**config.mk**
```make
export PLATFORM = asap7
export DESIGN_NAME = bitstream_tx_flat
export DESIGN_NICKNAME = d
export VERILOG_FILES = /design/src/rtl/fsm_pkg.sv /design/src/rtl/bitstream_tx_if.sv /design/src/rtl/pattern_match_counter.sv /design/src/rtl/bitstream_tx.sv /design/src/flat_wrapper.sv
export SDC_FILE = /design/constraint.sdc
export NUM_CORES = 1
export LEC_CHECK = 0
export BUFFER_PORTS_ARGS = -buffer_cell BUFx2_ASAP7_75t_R
export CAP_MARGIN = 20
export CELL_PAD_IN_SITES_DETAIL_PLACEMENT = 1
export CELL_PAD_IN_SITES_GLOBAL_PLACEMENT = 1
export CORE_ASPECT_RATIO = 0.7
export CORE_MARGIN = 1.5
export CORE_UTILIZATION = 45
export CORNER = BC
export CTS_BUF_LIST = BUFx8_ASAP7_75t_R BUFx16f_ASAP7_75t_R
export DETAILED_ROUTE_END_ITERATION = 7
export GPL_ROUTABILITY_DRIVEN = 0
export GPL_TIMING_DRIVEN = 0
export PLACE_DENSITY = 0.94
export RECOVER_POWER = 50
export SYNTH_ARGS = -nofsm -noshare
export SYNTH_HDL_FRONTEND = slang
export SYNTH_SLANG_ARGS = --single-unit
export TNS_END_PERCENT = 20
```
**constraint.sdc**
```tcl
# times in ps, capacitances in fF
create_clock -name clock -period 455 [get_ports clock]
set_clock_uncertainty 5 [all_clocks]
set_input_delay 91 -clock clock [delete_from_list [all_inputs] [get_ports clock]]
set_output_delay 91 -clock clock [all_outputs]
set_load 2 [all_outputs]
```
**src/rtl/fsm_pkg.sv**
```systemverilog
// Shared types for the serial "101" transmitter and detector benches.
// Pure declarations: no latency, no backpressure.
package fsm_pkg;

  typedef enum logic [1:0] {
    IDLE  = 2'b00,
    SHIFT = 2'b01,
    DONE  = 2'b10
  } tx_state_t;

  localparam logic [2:0] PATTERN_101 = 3'b101;

endpackage

```
**src/rtl/bitstream_tx_if.sv**
```systemverilog
// Load handshake and serial output bundle of bitstream_tx.
// Source (master) holds load_* while load_ready is low; DUT (slave) drives tx_*.
interface bitstream_tx_if #(
  parameter int WORD_W = 8,
  parameter int CNT_W  = 4
);
  logic              load_valid;
  logic              load_ready;
  logic [WORD_W-1:0] load_data;
  logic [CNT_W-1:0]  load_len;
  logic              tx_bit;
  logic              tx_valid;
  logic              done;
  logic [CNT_W-1:0]  match_cnt;

  modport master (
    output load_valid, load_data, load_len,
    input  load_ready, tx_bit, tx_valid, done, match_cnt
  );

  modport slave (
    input  load_valid, load_data, load_len,
    output load_ready, tx_bit, tx_valid, done, match_cnt
  );
endinterface

```
**src/rtl/pattern_match_counter.sv**
```systemverilog
// Saturating count of overlapping "101" in a valid-qualified bit stream; clear wins.
// Count reflects bits consumed up to the previous edge; never stalls.
module pattern_match_counter
  import fsm_pkg::*;
#(
  parameter int CNT_W = 4
) (
  input  logic             clock,
  input  logic             reset,
  input  logic             bit_i,
  input  logic             valid_i,
  input  logic             clear_i,
  output logic [CNT_W-1:0] count_o
);

  logic [1:0]       hist_q;
  logic [CNT_W-1:0] count_q;

  always_ff @(posedge clock) begin
    if (reset || clear_i) begin
      hist_q  <= '0;
      count_q <= '0;
    end else if (valid_i) begin
      hist_q <= {hist_q[0], bit_i};
      if (({hist_q, bit_i} == PATTERN_101) && (count_q != '1)) begin
        count_q <= count_q + CNT_W'(1);
      end
    end
  end

  assign count_o = count_q;

endmodule

```
**src/rtl/bitstream_tx.sv**
```systemverilog
// MSB-first serial transmitter: bits in T+1..T+N after handshake at T, done at T+N+1,
// load_ready only in IDLE. BITSTREAM_TX_DEBUG_EN adds state_out/remaining_out.
module bitstream_tx
  import fsm_pkg::*;
#(
  parameter int WORD_W = 8,
  parameter int CNT_W  = 4
) (
  input  logic             clock,
  input  logic             reset,
  bitstream_tx_if.slave    bus_if
`ifdef BITSTREAM_TX_DEBUG_EN
  ,
  output logic [1:0]       state_out,
  output logic [CNT_W-1:0] remaining_out
`endif
);

  tx_state_t         state_q;
  logic [WORD_W-1:0] shift_q;
  logic [CNT_W-1:0]  remain_q;
  logic [CNT_W-1:0]  remain_d;
  logic              handshake;

  assign handshake = bus_if.load_valid && (state_q == IDLE);
  assign remain_d  = (bus_if.load_len > CNT_W'(WORD_W)) ? CNT_W'(WORD_W) : bus_if.load_len;

  always_ff @(posedge clock) begin
    if (reset) begin
      state_q  <= IDLE;
      shift_q  <= '0;
      remain_q <= '0;
    end else begin
      case (state_q)
        IDLE: begin
          if (handshake) begin
            shift_q  <= bus_if.load_data;
            remain_q <= remain_d;
            state_q  <= (remain_d == '0) ? DONE : SHIFT;
          end
        end
        SHIFT: begin
          shift_q  <= {shift_q[WORD_W-2:0], 1'b0};
          remain_q <= remain_q - CNT_W'(1);
          if (remain_q == CNT_W'(1)) begin
            state_q <= DONE;
          end
        end
        DONE:    state_q <= IDLE;
        default: state_q <= IDLE;
      endcase
    end
  end

  // Outputs are pure decodes of registered state, so no input reaches an output.
  assign bus_if.load_ready = (state_q == IDLE);
  assign bus_if.tx_valid   = (state_q == SHIFT);
  assign bus_if.tx_bit     = (state_q == SHIFT) && shift_q[WORD_W-1];
  assign bus_if.done       = (state_q == DONE);

  pattern_match_counter #(
    .CNT_W (CNT_W)
  ) u_match (
    .clock   (clock),
    .reset   (reset),
    .bit_i   (bus_if.tx_bit),
    .valid_i (bus_if.tx_valid),
    .clear_i (handshake),
    .count_o (bus_if.match_cnt)
  );

`ifdef BITSTREAM_TX_DEBUG_EN
  assign state_out     = state_q;
  assign remaining_out = remain_q;
`endif

endmodule

```
**src/flat_wrapper.sv**
```systemverilog
// flat-port wrapper written by rule: the top's interface ports become plain ports
module bitstream_tx_flat import fsm_pkg::*;
#(
  parameter int WORD_W = 8,
  parameter int CNT_W  = 4
)
  (clock, reset, bus_if_load_valid, bus_if_load_data, bus_if_load_len, bus_if_load_ready, bus_if_tx_bit, bus_if_tx_valid, bus_if_done, bus_if_match_cnt);
  bitstream_tx_if #(.WORD_W(WORD_W), .CNT_W(CNT_W)) bus_if_i ();
  input  logic clock;
  input  logic reset;
  input wire logic [$bits(bus_if_i.load_valid)-1:0] bus_if_load_valid;
  input wire logic [$bits(bus_if_i.load_data)-1:0] bus_if_load_data;
  input wire logic [$bits(bus_if_i.load_len)-1:0] bus_if_load_len;
  output wire logic [$bits(bus_if_i.load_ready)-1:0] bus_if_load_ready;
  output wire logic [$bits(bus_if_i.tx_bit)-1:0] bus_if_tx_bit;
  output wire logic [$bits(bus_if_i.tx_valid)-1:0] bus_if_tx_valid;
  output wire logic [$bits(bus_if_i.done)-1:0] bus_if_done;
  output wire logic [$bits(bus_if_i.match_cnt)-1:0] bus_if_match_cnt;
  assign bus_if_i.load_valid = bus_if_load_valid;
  assign bus_if_i.load_data = bus_if_load_data;
  assign bus_if_i.load_len = bus_if_load_len;
  assign bus_if_load_ready = bus_if_i.load_ready;
  assign bus_if_tx_bit = bus_if_i.tx_bit;
  assign bus_if_tx_valid = bus_if_i.tx_valid;
  assign bus_if_done = bus_if_i.done;
  assign bus_if_match_cnt = bus_if_i.match_cnt;
  bitstream_tx #(.WORD_W(WORD_W), .CNT_W(CNT_W)) u_core (.clock(clock), .reset(reset), .bus_if(bus_if_i));
endmodule
```
==> impl_metrics.env, run 1 <==
export IMPL_cp_required_ps=359
export IMPL_timing_rr_end="u_core.shift_q[7]"
export IMPL_path_buf_inv=3
export IMPL_gr_total_overflow=0
export IMPL_async_flop_share_pct=0
export IMPL_cts_made_buffers=3
export IMPL_synth_cells=126
export IMPL_num_rows=17
export IMPL_setup_ws_ps=165.1
export IMPL_drtIter0Drc=23
export IMPL_track_usage_pct=5.508
export IMPL_critPathLaunchType="flip-flop"
export IMPL_cts_buffer_depth=2
export IMPL_cts_setup_buffers=0
export IMPL_first_global_vias=1208
export IMPL_crit_path_frequent_cell="BUFx2"
export IMPL_design_area_um2=18.34
export IMPL_yosys_top_cells_area="DFFHQNx1 39%, OA211x2 8.5%, NAND2x1 7.5%, INVx1 6.1%, AND3x1 5.8%"
export IMPL_layout_nets=168
export IMPL_ctsResizeCount=0
export IMPL_via_per_inst=6.543
export IMPL_cts_tree="done"
export IMPL_fin_crit_ps=289.9
export IMPL_fin_cells=186
export IMPL_synth_area_um2=15.09
export IMPL_die_w_um=9.921
export IMPL_clock_latency_ps=34
export IMPL_p_leak_nw=11.01
export IMPL_synth_largest_area_cell="DFFHQNx1"
export IMPL_cp_slowest_cell="DFFHQNx1"
export IMPL_worstRegToRegCells=5
export IMPL_maxClockFrequency_mhz=3449
export IMPL_critPathCaptureType="primary output"
export IMPL_die_y_um=7.845
export IMPL_hold_violations=0
export IMPL_grt_pass1_wl_um=548
export IMPL_post_dp_cell_area_um2=17.69
export IMPL_cts_htree_levels=1
export IMPL_drive_gt1_share_pct=36.84
export IMPL_hp_class="reg -> reg"
export IMPL_nFillCells=252
export IMPL_wl_um=326
export IMPL_ys_seq_elements=20
export IMPL_rrSetupSlack_ps=274
export IMPL_diodes=0
export IMPL_ys_seq_area_share_pct=38.65
export IMPL_slew_violations=0
export IMPL_ys_types=26
export IMPL_firstDrtPassIters=3
export IMPL_dp_slack_ps=214.2
export IMPL_tightest_slew_ps=75.04
export IMPL_clkSinkCount=20
export IMPL_start_util_pct=47.94
export IMPL_drc=0
export IMPL_switching_share_pct=26.63
export IMPL_comb_power_share_pct=23.0
export IMPL_seq_power_share_pct=43.5
export IMPL_crit_type="reg -> out"
export IMPL_power_density_nw_per_um2=10170
export IMPL_p_int_mw=0.1369
export IMPL_path_cells="BUFx2 -> NAND2x1 -> BUFx2 -> NOR2x2 -> BUFx2"
export IMPL_final_core_util_pct=58.27
export IMPL_io_pins=23
export IMPL_cp_top_family="buffers and inverters"
export IMPL_vias=1217
export IMPL_root_buffer="BUFx8"
export IMPL_r2r_start="u_core.state_q[1]"
export IMPL_holdPathEnd="u_core.u_match.count_o[3]"
export IMPL_syn_to_final_growth_pct=21.55
export IMPL_hold_start="u_core.u_match.count_o[3]"
export IMPL_cp_max_fo=10
export IMPL_cap_violations=0
export IMPL_fin_crit_sh_pct=63.72
export IMPL_wl_per_cell_um=1.753
export IMPL_hpwl_um=249.7
export IMPL_netlist_area_leader_share_pct=38.65
export IMPL_dpl_cell_count=182
export IMPL_synth_most_common_cell="INVx1"
export IMPL_grt_max_degree=12
export IMPL_synth_nets=141
export IMPL_critical_path_max_stage_delay_ps=45
export IMPL_arrival_ps=194
export IMPL_power_switching_mw=0.04967
export IMPL_core_area_um2=31.48
export IMPL_p_clk_share_pct=33.4
export IMPL_syn_area_per_cell_um2=0.1198
export IMPL_rsz0062_at_grt="false"
export IMPL_setup_tns_ps=0
export IMPL_die_area_um2=77.83
export IMPL_io_buffers=22
export IMPL_slew_headroom_pct=76.55
export IMPL_peakVddDrop_mv=2.184
export IMPL_ys_top_cells_by_count="21 x INVx1, 20 x DFFHQNx1, 13 x NAND2x1, 11 x OA211x2, 10 x AND3x1"
export IMPL_hold_buffers=0
export IMPL_antenna_left=0
export IMPL_setup_viol=0
export IMPL_outcome="complete, no violations"
export IMPL_hold_path_depth=1
export IMPL_ys_warn_count=1
export IMPL_clkTransAtPathRegs_ps=11
export IMPL_synth_main_ff_cell="DFFHQNx1"
==> cell usage in the layout (no fill, tap or decap), types with 2 or more instances in the layout <==
master / count
BUFx2: 27
INVx1: 21
DFFHQNx1: 20
NAND2x1: 13
OA211x2: 11
AND3x1: 10
AO21x1: 9
AND2x2: 6
NOR2x1: 5
BUFx8: 4
OAI21x1: 3
OR4x1: 3
OR3x1: 3
AO32x1: 3
OR2x2: 2
AOI21x1: 2
==> routing by layer <==
layer	wire (um)	vias to the layer above	GRT usage, %
M1	-	482	-
M2	129	644	11.99
M3	152	75	10.74
M4	30	16	2.539
M5	14	0	1.582
M6	0	0	0
M7	0	-	0
==> power by group through the flow <==
stage	Combinational (mW)	Sequential, mW	Clock, mW
floorplan	0.0348	0.0824	0
global placement	0.0422	0.0830	0
detailed placement	0.0430	0.0831	0
CTS	0.0433	0.0812	0.0625
global route	0.0450	0.0816	0.0645
finish	0.0430	0.0812	0.0624
==> flip-flops by register name, indices dropped and copies added (netlist names) <==
name / cells
u_core.shift_q: 8
u_core.u_match.count_o: 4
u_core.state_q: 2
u_core.u_match.hist_q: 2
u_core.remain_q: 4
==> stage by stage <==
step | total power, mW | hold slack, ps
2_1_floorplan | 0.1172 | 33.94
3_3_place_gp | 0.1251 | 34.84
3_5_place_dp | 0.1262 | 35.80
4_1_cts | 0.1871 | 36.14
5_1_grt | 0.1911 | 37.73
6_report | 0.1865 | 36.09
==> logic make-up (layout without fill, tap and decap cells) <==
group	Yosys count	after routing	synth area share, %
AOI/OAI and AO/OA	31	31	22.51
DFF	20	20	38.65
and+or+nand+nor	47	47	28.50
buffers and inverters	28	54	10.34
==> worst max path at each step <==
| stage | from | to | slack, ps | cells past startpoint |
|---|---|---|---|---|
| 2_1_floorplan | u_core.state_q[1] | bus_if_tx_valid | 239 | 4 |
| 3_3_place_gp | u_core.state_q[1] | bus_if_tx_bit | 215 | 5 |
| 3_5_place_dp | u_core.state_q[1] | bus_if_tx_bit | 214 | 5 |
| 4_1_cts | u_core.state_q[1] | bus_if_tx_bit | 176 | 5 |
| 5_1_grt | u_core.state_q[1] | bus_if_tx_bit | 157 | 5 |
| 6_report | u_core.state_q[1] | bus_if_tx_bit | 165 | 5 |
==> final cells by class <==
type	count	area (um^2)	share of cell area (%)
inverter	22	1.006	5.485
sequential	20	5.832	31.80
multi-input combinational	78	7.698	41.97
clock buffer	4	0.6998	3.816
timing repair buffer	22	1.604	8.744
buffer	6	0.5103	2.782
tap	34	0.9914	5.405
(Power assumes the default switching activity.)
==> run 2: changes to the inputs <==
--- a/config.mk
+++ b/config.mk
@@ -11,13 +11,13 @@
 export CELL_PAD_IN_SITES_GLOBAL_PLACEMENT = 1
 export CORE_ASPECT_RATIO = 0.7
 export CORE_MARGIN = 1.5
-export CORE_UTILIZATION = 45
+export CORE_UTILIZATION = 38
 export CORNER = BC
 export CTS_BUF_LIST = BUFx8_ASAP7_75t_R BUFx16f_ASAP7_75t_R
 export DETAILED_ROUTE_END_ITERATION = 7
 export GPL_ROUTABILITY_DRIVEN = 0
 export GPL_TIMING_DRIVEN = 0
-export PLACE_DENSITY = 0.94
+export PLACE_DENSITY = 0.86
 export RECOVER_POWER = 50
 export SYNTH_ARGS = -nofsm -noshare
 export SYNTH_HDL_FRONTEND = slang
==> constraint.sdc (replaced) <==
# times in ps, capacitances in fF
create_clock -name clock -period 240 [get_ports clock]
set_clock_uncertainty 5 [all_clocks]
set_input_delay 48 -clock clock [delete_from_list [all_inputs] [get_ports clock]]
set_output_delay 48 -clock clock [all_outputs]
set_load 2 [all_outputs]
==> run 2 against run 1 <==
Compared with the run above: via count shrank 5.3%; final cell count grew 2.2%; non-clock buffer count is the same; die area grew 12%; sequential power grew 90%; global-route usage shrank 0.56 points; clock-buffer cell count shrank 1; sequential share of layout area shrank 0.18 points; core utilization shrank 10 points; hold slack lost 15 ps; clock power grew 67%; largest cell class unchanged.
==> impl_metrics.env, run 2 (same netlist as run 1, synthesis figures left out) <==
export IMPL_start_util_pct=39.19
export IMPL_fin_crit_ps=230.8
export IMPL_root_buffer="BUFx8"
export IMPL_clkSinkCount=20
export IMPL_die_y_um=8.272
export IMPL_num_rows=19
export IMPL_wl_m4_um=25
export IMPL_io_pins=23
export IMPL_nFillCells=263
export IMPL_outcome="complete, no violations"
export IMPL_hold_violations=0
export IMPL_slew_violations=0
export IMPL_firstDrtPassIters=2
export IMPL_hp_class="in -> reg"
export IMPL_cts_made_buffers=3
export IMPL_setup_viol=0
export IMPL_cap_violations=0
export IMPL_cts_tree="done"
export IMPL_drtIter0Drc=32
export IMPL_grt_max_degree=13
export IMPL_antenna_left=0
export IMPL_cts_htree_levels=1
export IMPL_cp_max_fo=10
export IMPL_largest_register_ff_count=8
export IMPL_cts_buffer_depth=2
export IMPL_vias=1152
export IMPL_finalPower_mw=0.3403
export IMPL_setup_ws_ps=9.192
export IMPL_syn_to_final_growth_pct=22.22
export IMPL_tightest_slew_ps=75.90
export IMPL_crit_type="reg -> out"
export IMPL_regMostFlops="u_core.shift_q"
export IMPL_peakVddDrop_mv=4.967
export IMPL_die_w_um=10.53
export IMPL_clkTransAtPathRegs_ps=12
export IMPL_gr_total_overflow=0
export IMPL_dp_slack_ps=41.17
export IMPL_maxClockFrequency_mhz=4333
export IMPL_core_area_um2=38.51
export IMPL_wl_per_cell_um=1.758
export IMPL_hold_buffers=0
export IMPL_drive_gt1_share_pct=37.50
export IMPL_wl_um=334
export IMPL_final_common_cell="BUFx2"
export IMPL_diodes=0
export IMPL_io_buffers=22
export IMPL_final_cell_mix="25 x BUFx2, 21 x INVx1, 20 x DFFHQNx1"
export IMPL_hpwl_um=256.1
export IMPL_final_core_util_pct=47.90
export IMPL_die_area_um2=87.11
export IMPL_via_per_inst=6.063
export IMPL_power_density_nw_per_um2=18450
export IMPL_rsz0062_at_grt="false"
export IMPL_track_usage_pct=4.952
export IMPL_m3WireLength_um=154
export IMPL_regArea_um2=5.832
export IMPL_arrival_ps=178
export IMPL_fin_crit_sh_pct=96.17
export IMPL_cp_required_ps=187
export IMPL_slew_headroom_pct=76.28
export IMPL_critPathCaptureType="primary output"
export IMPL_drc=0
export IMPL_p_leak_nw=11.07
export IMPL_setup_tns_ps=0
export IMPL_clock_latency_ps=35
export IMPL_drt_m2_wl_um=136
export IMPL_grt_pass1_wl_um=552
export IMPL_critPathLaunchType="flip-flop"
export IMPL_first_global_vias=1198
export IMPL_multi_input_comb_area_um2=7.757
export IMPL_layout_nets=168
[run 2: cell count changes in the layout (fill, tap and decap cells not counted)]
cell | previous run | this run
BUFx2 | 27 | 25
INVx3 | 0 | 1
BUFx8 | 4 | 3
NAND2x2 | 0 | 1
NAND2x1 | 13 | 12
BUFx3 | 0 | 2
[run 2: timing repair]
item                                    CTS  global route
endpoints found under the hold margin     0             0
setup buffers                             0             0
gates resized for setup                   0             1
endpoints found under the setup margin    0             2
[run 2: final timing paths]
check                                  from  slack, ps  depth (start not counted)                        end
setup / recovery          u_core.state_q[1]          9                          5              bus_if_tx_bit
setup reg to reg          u_core.state_q[0]         64                          5          u_core.shift_q[6]
hold / removal                        reset         21                          2          u_core.state_q[0]
hold reg to reg   u_core.u_match.count_o[3]         36                          1  u_core.u_match.count_o[3]
[run 2: metal layers]
metal  vias to the layer above  GRT usage, %  part of all wire (%)
M7                           -             0                     0
M6                           0             0                     0
M5                           0         1.526                   5.4
M4                          17         2.463                   7.5
M3                          52         9.312                    46
M2                         601         10.87                    41
M1                         482             -                     -
[run 2: worst max-delay path, stage by stage, from the launching register on]
cell      delay [ps]
DFFHQNx1          46
BUFx3             26
NAND2x2           17
BUFx3             23
NOR2x2             9
BUFx2             17
[run 2: area by class of cell]
class / instances / area share (%)
Sequential cell: 20 / 31.62
Clock inverter: 1 / 0.3953
Clock buffer: 3 / 2.846
Inverter: 22 / 5.455
Tap cell: 38 / 6.008
Buffer: 6 / 2.925
Multi-Input combinational cell: 78 / 42.06
Timing Repair Buffer: 22 / 8.696
[run 2: power breakdown]
part           internal [mW]  switching (mW)
Combinational         0.0420          0.0405
Sequential             0.143          0.0112
Clock                 0.0589          0.0449
[run 2: stage by stage]
stage | hold WS, ps | cells | cell area, um^2
2_1_floorplan | 33.94 | 126 | 15.09
4_1_cts | 21.07 | 190 | 18.40
3_3_place_gp | 35.08 | 186 | 17.80
5_1_grt | 21.85 | 190 | 18.44
6_report | 20.96 | 190 | 18.44
3_5_place_dp | 35.69 | 186 | 17.80
